**src/rtl/atoi2.sv**
```systemverilog
// Parses ASCII lines "num0<sep>num1\n" into pairs of SIZE-bit unsigned integers; doValid rises on the LF-accept edge.
// Backpressure: diReady drops while a finished pair waits in Done for doReady, so no character is lost.
module atoi2 #(
  parameter int SIZE = 64
) (
  input  logic            clk,
  input  logic            rst,
  input  logic [7:0]      di,
  input  logic            diValid,
  output logic            diReady,
  output logic [SIZE-1:0] num0,
  output logic [SIZE-1:0] num1,
  output logic            ovf,
  output logic            doValid,
  input  logic            doReady,
  output logic            err
);
  localparam int W = SIZE + 4;

  typedef enum logic [1:0] {FIELD0, FIELD1, SKIP, DONE} state_t;

  state_t          state;
  logic            seen0, seen1, trail;
  logic            accept, is_digit, is_sep, is_cr, is_lf, bad_line;
  logic [SIZE-1:0] acc;
  logic [W-1:0]    mac;
  logic            mac_ovf;

  assign diReady  = !rst && (state != DONE);
  assign accept   = diValid && diReady;
  assign is_digit = (di >= 8'h30) && (di <= 8'h39);
  assign is_sep   = (di == 8'h20) || (di == 8'h09) || (di == 8'h2C);
  assign is_cr    = (di == 8'h0D);
  assign is_lf    = (di == 8'h0A);

  // Four guard bits hold acc*10+d exactly, so any carry above SIZE means overflow.
  assign acc     = (state == FIELD1) ? num1 : num0;
  assign mac     = W'(acc) * W'(10) + W'(di[3:0]);
  assign mac_ovf = |mac[W-1:SIZE];

  assign bad_line = accept && is_lf &&
                    ((state == FIELD0 && seen0) || (state == FIELD1 && !seen1) || (state == SKIP));

  always_ff @(posedge clk) begin
    if (rst) begin
      state   <= FIELD0;
      num0    <= '0;
      num1    <= '0;
      ovf     <= 1'b0;
      doValid <= 1'b0;
      err     <= 1'b0;
      seen0   <= 1'b0;
      seen1   <= 1'b0;
      trail   <= 1'b0;
    end else begin
      err <= 1'b0;
      if (state == DONE) begin
        if (doValid && doReady) begin
          doValid <= 1'b0;
          num0    <= '0;
          num1    <= '0;
          ovf     <= 1'b0;
          seen0   <= 1'b0;
          seen1   <= 1'b0;
          trail   <= 1'b0;
          state   <= FIELD0;
        end
      end else if (bad_line) begin
        err   <= 1'b1;
        num0  <= '0;
        num1  <= '0;
        ovf   <= 1'b0;
        seen0 <= 1'b0;
        seen1 <= 1'b0;
        trail <= 1'b0;
        state <= FIELD0;
      end else if (accept && !is_cr) begin
        case (state)
          FIELD0: begin
            if (is_digit) begin
              num0  <= mac[SIZE-1:0];
              ovf   <= ovf | mac_ovf;
              seen0 <= 1'b1;
            end else if (is_sep) begin
              if (seen0) state <= FIELD1;
            end else if (!is_lf) begin
              state <= SKIP;
            end
          end
          FIELD1: begin
            if (is_digit) begin
              if (trail) begin
                state <= SKIP;
              end else begin
                num1  <= mac[SIZE-1:0];
                ovf   <= ovf | mac_ovf;
                seen1 <= 1'b1;
              end
            end else if (is_sep) begin
              if (seen1) trail <= 1'b1;
            end else if (is_lf) begin
              state   <= DONE;
              doValid <= 1'b1;
            end else begin
              state <= SKIP;
            end
          end
          default: ;  // Skip swallows everything; its terminating LF is a bad_line
        endcase
      end
    end
  end
endmodule

```
**config.mk**
```make
export PLATFORM = ihp-sg13g2
export DESIGN_NAME = atoi2
export DESIGN_NICKNAME = d
export VERILOG_FILES = /design/src/rtl/atoi2.sv
export SDC_FILE = /design/constraint.sdc
export NUM_CORES = 1
export LEC_CHECK = 0
export BUFFER_PORTS_ARGS = -buffer_cell sg13g2_buf_1
export CAP_MARGIN = 20
export CELL_PAD_IN_SITES_DETAIL_PLACEMENT = 0
export CELL_PAD_IN_SITES_GLOBAL_PLACEMENT = 1
export CORE_ASPECT_RATIO = 0.5
export CORE_MARGIN = 24
export CORE_UTILIZATION = 49
export DETAILED_ROUTE_END_ITERATION = 8
export PLACE_DENSITY = 0.93
export REMOVE_ABC_BUFFERS = 1
export SYNTH_ARGS = -nofsm -noshare
export SYNTH_HDL_FRONTEND = slang
export SYNTH_SLANG_ARGS = --single-unit
```
**constraint.sdc**
```tcl
create_clock -name clk -period 4.19 [get_ports clk]
set_input_delay 0.2095 -clock clk [delete_from_list [all_inputs] [get_ports clk]]
set_output_delay 0.2095 -clock clk [all_outputs]
set_load 0.02 [all_outputs]
```
==> results.cfg, run 1 <==
[outcome]
result_of_the_run = complete, but fails checks
failed_checks = max-fanout violations

[detailed_routing]
wl_mm = 89.1
drt-metal2-wl_mm = 44.7
vias_per_cell = 6.42
drt_iter0_markers = 1605
top_layer = Metal5
metal4WireLength_mm = 5.67
residual_antenna_violating_net_count_after_detailed_routing = 0
drt_pass1_iterations = 5
metal3_wirelength_mm = 38.7
vias = 21700
post-route-drc-count = 0
wl_per_cell_um = 26.3

[cells_and_area]
area_growth_pct = 10.3
layout.core_utilization = 0.558
insertedDiodeCount = 0
fin_nets = 3392
post_layout_nonfiller_instances = 3386
fraction_of_final_layout_cells_with_drive_strength_greater_than_1 = 0.0381

[clock_tree]
cts_tree = built
cts_buffers = 49
ctsRootBufferMaster = sg13g2_buf_16
tritoncts_num_sinks = 136
post_cts_clock_slew_at_the_launch_and_capture_registers_of_the_worst_setup_and_hold_paths_ns = 0.02
clock_insertion_delay_at_the_later_pin_of_the_skew_report_ns = 0.30
h-tree-depth = 5
cts_max_path_buffers = 3

[synthesis]
synth-compound-area-share = 0.185
post_synth_main_area_contributors = sg13g2_dfrbpq_1 19%, sg13g2_mux2_1 10%, sg13g2_nand2_1 7.2%
synth_comb_area_leader = simple AND/OR/NAND/NOR gates
synthesis.area_mm2 = 0.0358
postSynth.topFlopCell = sg13g2_dfrbpq_1
synth_top_area_share = 0.186
basic_gate_share_of_the_synthesized_area_counting_and_or_nand_and_nor_cells = 0.313
synth-seq-cells = 136
portion_of_netlist_area_occupied_by_mux_cells = 0.104
syn_inst = 3065
synthDominantAreaCellType = sg13g2_dfrbpq_1
fraction_of_the_yosys_area_taken_by_sequential_cells = 0.186
synth-xor-area-share = 0.0936
count_of_warnings_emitted_by_yosys = 1
syn-mean-instance-area_um2 = 11.7
yosysUniqueCellTypes = 40

[setup_path]
path_delay_family = simple AND/OR/NAND/NOR gates
critPathSlowestCell = sg13g2_or4_1
cp_num_buf_inv = 16
critical_path_arrival_ns = 4.18
critical_path.most_common_cell = sg13g2_buf_1
critical_setup_path_kind = register to register
critPathCaptureType = register
element_type_at_the_critical_path_start = register
crit_path_max_incr_delay_ns = 0.32
path_max_fanout = 8
startpoint_of_the_worst_register_to_register_path = state[0]
reg2regPathDepth = 31
worst-endpoint-required_ns = 4.36
reg2reg_to = num1[30]
worst-r2r-setup-slack_ns = 0.18

[global_route]
antenna_found_initial = 0
globalRouteOverflowTotal = 0
global_route.usage.total = 0.108
first_pass_grt_wire_length_mm = 136
first_global_vias = 20500
grt_max_degree = 17

[sta]
maxClockFrequency_ghz = 0.250
max_slew_margin_vs_limit = 0.691
worst_clock_skew_ns = 0.00792
final.hold.worst_slack_ns = 0.171
fanout_violations = 1
hold_vio_cnt_final = 0
timing_max_transition_violations_final = 0
tightestPinTransition_ns = 0.774
timing.final.setup_violations = 0
tns_ns = 0
min_period_over_period = 0.956
period_minus_slack_ns = 4.01

[floorplan]
number_of_standard_cell_rows_in_the_floorplan = 49
floorplan.die.width_um = 430
placeableCoreArea_mm2 = 0.0708
num_tap_cells = 0
initial_cell_density_of_the_core = 0.506
pin_count = 144
fp.dieArea_mm2 = 0.103
die_height_um = 239

[placement]
detailed_placement_wirelength_estimate_mm = 70.4
final_wtd_congestion = 0.518
io_buffers = 143
placedCellCount = 3256

[pwr]
power.leakage_nw = 2130
power_per_cell_area_mw_per_mm2 = 105
p_total_mw = 4.16
ir_drop_uv = 2780

[min_path]
hold_path_end = num0[0]
min_path_type = input port to register
hold_depth = 3
hp-start = di[0]

[flow_run]
drv.max_cap_violation_count = 0
synth_stat cells, drive strengths merged, types with 10 or more instances:
cell type and n:
o21ai 254, dfrbpq 136, nand4 35, and2 109
inv 107, a221oi 40, a21oi 257, nand2 355
buf 390, nand2b 68, and3 16, and4 10
nor2b 67, xor2 70, or2 47, nor2 345
mux2 206, nor3 83, nand3 103, nand3b 26
or3 25, nor4 23, a22oi 80, a21o 42
xnor2 161
power by group:
part           switching (mW)  internal (mW)
clock network           0.638           1.70
logic                  0.0455         0.0154
registers            0.000609           1.76
total                   0.684           3.48
worst max-delay path by stage:
stage                        start  endpoint  depth (start not counted)  slack, ns
after floorplan           state[0]       ovf                         17      -4.16
after global placement    state[1]  num0[56]                         24     0.0009
after detailed placement  state[1]  num1[60]                         22      -0.02
after CTS                 state[0]  num1[56]                         21       0.02
after global routing      state[0]  num1[30]                         32      -0.06
final                     state[0]  num1[30]                         31       0.18
metal layers:
layer   track usage  up-vias
Metal1            -    10800
Metal2        0.267    10000
Metal3        0.171      875
Metal4      0.00307       12
Metal5            0        -
area by class of cell:
type	instances	area, um^2
Clock inverter	8	43.5
Fill cell	4155	31300
Clock buffer	49	2220
Tie cell	136	987
Sequential cell	136	6660
Timing Repair Buffer	521	3960
Multi-Input combinational cell	2429	25000
Inverter	107	582
timing repair:
item	CTS	global route
hold buffers	0	0
setup buffers	0	73
setup endpoints to repair	9	48
resized for setup	1	48
gates cloned	0	0
pin swaps	0	45
stage by stage:
step                      setup slack (ns)  instance area, um^2
after global placement            0.000880                36500
after floorplan                      -4.16                33200
after CTS                           0.0241                38800
after global routing               -0.0627                39500
after detailed placement           -0.0193                36500
final                                0.183                39500
worst register-to-register path, delay by kind of cell (launching register included):
family | cells | stage delay [ns]
mux | 1 | 0.23
buf+inv | 16 | 1.28
simple gates | 9 | 1.40
flops | 1 | 0.20
compound gates | 5 | 0.76
sequential cells by signal, indices dropped and copies added (netlist names):
register	flops
num0	64
num1	64
state	2
doValid	1
err	1
ovf	1
seen0	1
seen1	1
trail	1
cell usage in the layout (no fill, tap or decap), drive strengths merged, types with 68 or more instances in the layout:
cell type,synthesis,routed
a21oi,257,257
a22oi,80,80
and2,109,109
buf,390,570
dfrbpq,136,136
inv,107,115
mux2,206,206
nand2,355,355
nand2b,68,68
nand3,103,103
nor2,345,345
nor3,83,83
o21ai,254,254
tiehi,1,136
xnor2,161,161
xor2,70,70
cell families after synthesis:
group,after synthesis
simple gates,1319
compound gates,673
buf+inv,499
xor+xnor,231
mux,206
flops,136
other cells,1
Note: power is estimated with default switching activity, not from simulation.
==> run 2, diff against run 1 <==
ABC_AREA = 1   (was not set)
CORE_UTILIZATION = 46   (was 49)
CTS_CLUSTER_DIAMETER = 60   (was not set)
PLACE_DENSITY = 0.92   (was 0.93)
RECOVER_POWER = 25   (was not set)
==> run 2 against run 1 <==
  * The run ends with max-fanout violations, negative setup slack unresolved
  * Global-route usage fell by 1.1 points
  * Core utilization up 8.3 points
  * Setup slack got worse by 0.48 ns
  * Critical path depth up 18
  * Final area down 27%
  * Total power up 24%
  * Clock skew is 0.0019 ns lower
  * Sequential power is 5% higher
  * Sequential share of layout area increased by 6.2 points
  * First-iteration DRC count down 55%
  * Clock-buffer cell count unchanged
  * Critical endpoint is now num1[54]
==> results.cfg, run 2 <==
[sta]
tightestPinTransition_ns = 0.396
maxClockFrequency_ghz = 0.223
period_minus_slack_ns = 4.49
final.hold.worst_slack_ns = 0.127
timing.final.setup_violations = 39
finalWorstSetupSlack_ns = -0.301
max_slew_margin_vs_limit = 0.842
timing_max_transition_violations_final = 0
tns_ns = -6.20
worst_clock_skew_ns = 0.00600
fanout_violations = 1
min_period_over_period = 1.07
rsz0062_at_grt = true
hold_vio_cnt_final = 0

[synthesis]
synthesis.area_mm2 = 0.0216
synthDominantAreaCellType = sg13g2_dfrbpq_1
postSynth.topFlopCell = sg13g2_dfrbpq_1
syn-mean-instance-area_um2 = 11.8
yosys-top-cells-count = 267 x sg13g2_nand2_1, 214 x sg13g2_a21oi_1, 213 x sg13g2_o21ai_1
count_of_warnings_emitted_by_yosys = 1
yosysUniqueCellTypes = 33
fraction_of_the_yosys_area_taken_by_sequential_cells = 0.309
synth_top_area_share = 0.309
synth-seq-cells = 136
yosysMostFrequentCell = sg13g2_nand2_1
syn_inst = 1827
post_synth_main_area_contributors = sg13g2_dfrbpq_1 31%, sg13g2_a21oi_1 9.0%, sg13g2_nand2_1 9.0%

[clock_tree]
cts_buffers = 49
post_cts_clock_slew_at_the_launch_and_capture_registers_of_the_worst_setup_and_hold_paths_ns = 0.02
h-tree-depth = 5
cts_max_path_buffers = 3
tritoncts_num_sinks = 136
clock_insertion_delay_at_the_later_pin_of_the_skew_report_ns = 0.29
ctsRootBufferMaster = sg13g2_buf_16
hold_buffers = 0
cts_tree = built

[cells_and_area]
reg_top3 = num0 (64), num1 (64), state (2)
insertedDiodeCount = 0
postLayoutCellArea_mm2 = 0.0289
area_growth_pct = 33.9
most_common_library_cell_in_the_layout_ignoring_fill_and_taps = sg13g2_buf_1
fin_nets = 2545
fraction_of_final_layout_cells_with_drive_strength_greater_than_1 = 0.0823
layout_common_cells = 602 x sg13g2_buf_1, 233 x sg13g2_nand2_1, 213 x sg13g2_a21oi_1, 213 x sg13g2_o21ai_1, 197 x sg13g2_inv_1

[setup_path]
path_delay_family = simple AND/OR/NAND/NOR gates
element_type_at_the_critical_path_start = register
crit_path_max_incr_delay_ns = 0.23
critical_path_arrival_ns = 4.65
critPathCaptureType = register
critical_path.most_common_cell = sg13g2_nand2_2
worst-r2r-setup-slack_ns = -0.30
reg2reg_to = num1[54]
critPathSlowestCell = sg13g2_dfrbpq_2
startpoint = state[1]
crit_cells = 49
startpoint_of_the_worst_register_to_register_path = state[1]
worst-endpoint-required_ns = 4.35
crit_end = num1[54]
critical_setup_path_kind = register to register
cp_num_buf_inv = 6
reg2regPathDepth = 49
path_max_fanout = 4

[floorplan]
fp.dieArea_mm2 = 0.0712
number_of_standard_cell_rows_in_the_floorplan = 39
num_tap_cells = 0
floorplan.die.width_um = 354
placeableCoreArea_mm2 = 0.0451
die_height_um = 201
pin_count = 144
initial_cell_density_of_the_core = 0.478

[global_route]
global_route.usage.total = 0.0969
globalRouteOverflowTotal = 0
first_global_vias = 13500
antenna_found_initial = 0
grt_max_degree = 17
first_pass_grt_wire_length_mm = 83.8

[detailed_routing]
wl_mm = 52.4
vias_per_cell = 5.25
drt_iter0_markers = 717
drt_pass1_iterations = 5
residual_antenna_violating_net_count_after_detailed_routing = 0
wl_per_cell_um = 20.7
vias = 13300
post-route-drc-count = 0

[placement]
detailed_placement_wirelength_estimate_mm = 41.2
final_wtd_congestion = 0.504
io_buffers = 143
dpl_cell_area_mm2 = 0.0257
dp_slack_ns = -0.186

[pwr]
ir_drop_uv = 6950
power.leakage_nw = 1160
power_per_cell_area_mw_per_mm2 = 179
p_total_mw = 5.17

[min_path]
min_path_type = input port to register
hold_depth = 2

[outcome]
result_of_the_run = complete, but fails checks
failed_checks = max-fanout violations, negative setup slack

[flow_run]
drv.max_cap_violation_count = 0
## run 2: report_power, final
group | switching (mW) | internal, mW | total [mW]
clock | 0.596 | 1.70 | 2.29
combinational | 0.623 | 0.406 | 1.03
sequential | 0.0232 | 1.82 | 1.84
## run 2: how the worst min path moves through the flow
stage,startpoint,endpoint,slack (ns)
floorplan,rst,ovf,0.26
CTS,rst,ovf,0.09
global route,rst,ovf,0.1
detailed placement,trail,trail,0.30
global placement,trail,trail,0.29
finish,rst,ovf,0.13
## run 2: metrics by stage
stage | utilization | std cells
6_report | 0.641 | 2539
5_1_grt | 0.641 | 2539
4_1_cts | 0.637 | 2544
3_5_place_dp | 0.570 | 2395
3_3_place_gp | 0.570 | 2395
2_1_floorplan | - | 1834
## run 2: worst register-to-register path, delay by kind of cell, from the launching register on
kind	cells	stage delay (ns)
buffers and inverters	6	0.48
xor gates and xnor gates	3	0.40
and+or+nand+nor	39	3.16
AOI/OAI and AO/OA	1	0.10
DFF	1	0.23
## run 2: logic make-up (layout without fill, tap and decap cells)
logic type	after synthesis	in the layout	share of synthesized area
compound gates	438	438	0.186
xor+xnor	169	169	0.114
buf+inv	323	900	0.102
flops	136	136	0.309
other cells	1	136	0.000337
simple gates	760	760	0.289
## run 2: cell type report
class                           count  area [um^2]
Tie cell                          136          987
Timing Repair Buffer              648         4950
Sequential cell                   136         6670
Fill cell                        2529        16200
Clock buffer                       49         2220
Inverter                          195         1100
Multi-Input combinational cell   1367        12900
Clock inverter                      8         43.5
## run 2: repair_timing
action / CTS / global route
gates resized for setup: 12 / 54
cloned: 0 / 0
endpoints found under the setup margin: 27 / 61
pin swaps: 15 / 55
setup buffers: 92 / 36
## run 2: per-layer routing
metal   routed length, um  vias up  share of wire  track usage
Metal1                  -     7199              -            -
Metal2              28900     5852           0.55        0.246
Metal3              21700      285           0.41        0.151
Metal4               1760        2          0.034      0.00171
Metal5                  3        -       0.000057            0
==> run 3, diff against run 2 <==
TNS_END_PERCENT = 20   (was not set)
==> run 3 against run 2 <==
  * The flow still finishes with violations (max-fanout violations, negative setup slack)
  * Total power fell by 0.28%
  * Flip-flop and latch count stayed put
  * Via count about the same
  * Die area unchanged
  * Sequential power is essentially flat
  * Sequential share of layout area grew 0.061 points
  * Wire length is 0.28% lower
  * Core utilization down 0.17 points
  * Combinational power is essentially flat
  * Hold slack worse by 0.00086 ns
  * Setup slack gained 0.026 ns
  * Largest power group unchanged
==> results.cfg, run 3 (same netlist as run 2, synthesis figures left out) <==
[clock_tree]
cts_buffers = 49
clock_insertion_delay_at_the_later_pin_of_the_skew_report_ns = 0.29
post_cts_clock_slew_at_the_launch_and_capture_registers_of_the_worst_setup_and_hold_paths_ns = 0.02
cts_tree = built
h-tree-depth = 5
ctsRootBufferMaster = sg13g2_buf_16
cts_max_path_buffers = 3
hold_buffers = 0
tritoncts_num_sinks = 136

[sta]
final.hold.worst_slack_ns = 0.126
timing.final.setup_violations = 41
maxClockFrequency_ghz = 0.224
period_minus_slack_ns = 4.47
finalWorstSetupSlack_ns = -0.275
rsz0062_at_grt = true
tns_ns = -5.42
hold_vio_cnt_final = 0
tightestPinTransition_ns = 0.394
min_period_over_period = 1.07
timing_max_transition_violations_final = 0
worst_clock_skew_ns = 0.00566
fanout_violations = 1
max_slew_margin_vs_limit = 0.843

[setup_path]
worst-endpoint-required_ns = 4.35
critical_path_arrival_ns = 4.62
critical_path.most_common_cell = sg13g2_nand2_2
critPathCaptureType = register
element_type_at_the_critical_path_start = register
critical_setup_path_kind = register to register
critPathSlowestCell = sg13g2_dfrbpq_2
path_max_fanout = 8
crit_path_max_incr_delay_ns = 0.23

[global_route]
global_route.usage.total = 0.0966
antenna_found_initial = 0
first_global_vias = 13500
globalRouteOverflowTotal = 0
first_pass_grt_wire_length_mm = 83.5
grt_max_degree = 17

[detailed_routing]
vias_per_cell = 5.26
vias = 13300
post-route-drc-count = 0
wl_per_cell_um = 20.6
wl_mm = 52.3
residual_antenna_violating_net_count_after_detailed_routing = 0
drt_iter0_markers = 651
drt_pass1_iterations = 5

[cells_and_area]
area_growth_pct = 33.6
multi_input_area_mm2 = 0.0128
insertedDiodeCount = 0
fraction_of_final_layout_cells_with_drive_strength_greater_than_1 = 0.0757
fin_nets = 2541
nFillCells = 2526
layout_common_cells = 594 x sg13g2_buf_1, 249 x sg13g2_nand2_1, 213 x sg13g2_a21oi_1, 213 x sg13g2_o21ai_1, 198 x sg13g2_inv_1
reg_top3 = num0 (64), num1 (64), state (2)
most_common_library_cell_in_the_layout_ignoring_fill_and_taps = sg13g2_buf_1
seq_area_mm2 = 0.00667

[floorplan]
die_height_um = 201
placeableCoreArea_mm2 = 0.0451
fp.dieArea_mm2 = 0.0712
floorplan.die.width_um = 354
number_of_standard_cell_rows_in_the_floorplan = 39
initial_cell_density_of_the_core = 0.478
pin_count = 144
num_tap_cells = 0

[pwr]
power.leakage_nw = 1160
ir_drop_uv = 4750
power_per_cell_area_mw_per_mm2 = 179

[placement]
final_wtd_congestion = 0.504
detailed_placement_wirelength_estimate_mm = 41.2
io_buffers = 143

[flow_run]
drv.max_cap_violation_count = 0

[min_path]
min_path_type = input port to register

[outcome]
result_of_the_run = complete, but fails checks
failed_checks = max-fanout violations, negative setup slack
run 3: cell count changes in the layout (fill, tap and decap cells not counted), moves of 2 or more:
cell,delta
sg13g2_nand2_1,+16
sg13g2_buf_2,+3
sg13g2_buf_8,+2
sg13g2_nor2_2,-2
sg13g2_nor2_1,+2
sg13g2_nand2_2,-16
sg13g2_buf_1,-8
run 3: cell type report:
class / count / area share
clock buffer: 49 / 0.0772
clock inverter: 8 / 0.00151
timing repair buffer: 644 / 0.172
multi-input combinational: 1367 / 0.446
tie: 136 / 0.0343
sequential: 136 / 0.231
inverter: 195 / 0.0381
run 3: critical path, delay by kind of cell, from the launching register on:
family | cells | cell delay, ns
AO/OA/AOI/OAI | 1 | 0.11
XOR/XNOR | 1 | 0.10
buffers and inverters | 7 | 0.50
flip-flops | 1 | 0.23
AND/OR/NAND/NOR | 44 | 3.38
run 3: path summary, 6_finish.rpt:
path | start | end | slack, ns | cells past startpoint
max | state[1] | num0[55] | -0.28 | 53
min | rst | ovf | 0.13 | 2
max reg2reg | state[1] | num0[55] | -0.28 | 53
min reg2reg | trail | trail | 0.31 | 2
run 3: per-stage QoR:
stage	power, mW	area (um^2)	cells	utilization	setup slack, ns
2_1_floorplan	2.48	21400	1834	-	-1.32
3_3_place_gp	2.81	25700	2395	0.570	-0.0520
3_5_place_dp	2.83	25700	2395	0.570	-0.186
4_1_cts	5.14	28700	2544	0.636	-0.0848
5_1_grt	5.36	28800	2535	0.639	-0.693
6_report	5.15	28800	2535	0.639	-0.275
run 3: per-layer routing:
| layer | routed length (um) | global-route usage | vias to the layer above | part of all wire |
|---|---|---|---|---|
| Metal1 | - | - | 7197 | - |
| Metal2 | 28800 | 0.246 | 5832 | 0.55 |
| Metal3 | 21700 | 0.151 | 303 | 0.42 |
| Metal4 | 1770 | 0.000794 | 0 | 0.034 |
| Metal5 | 0 | 0 | - | 0 |
run 3: report_power, final:
group	switching [mW]	internal (mW)
sequential	0.0231	1.82
clock	0.596	1.70
combinational	0.618	0.396
total	1.24	3.91
run 3: what timing repair did:
action | 4_1_cts | 5_1_grt
resized for setup | 8 | 47
setup buffers | 92 | 21
pin swaps | 14 | 27
endpoints found under the setup margin | 27 | 61
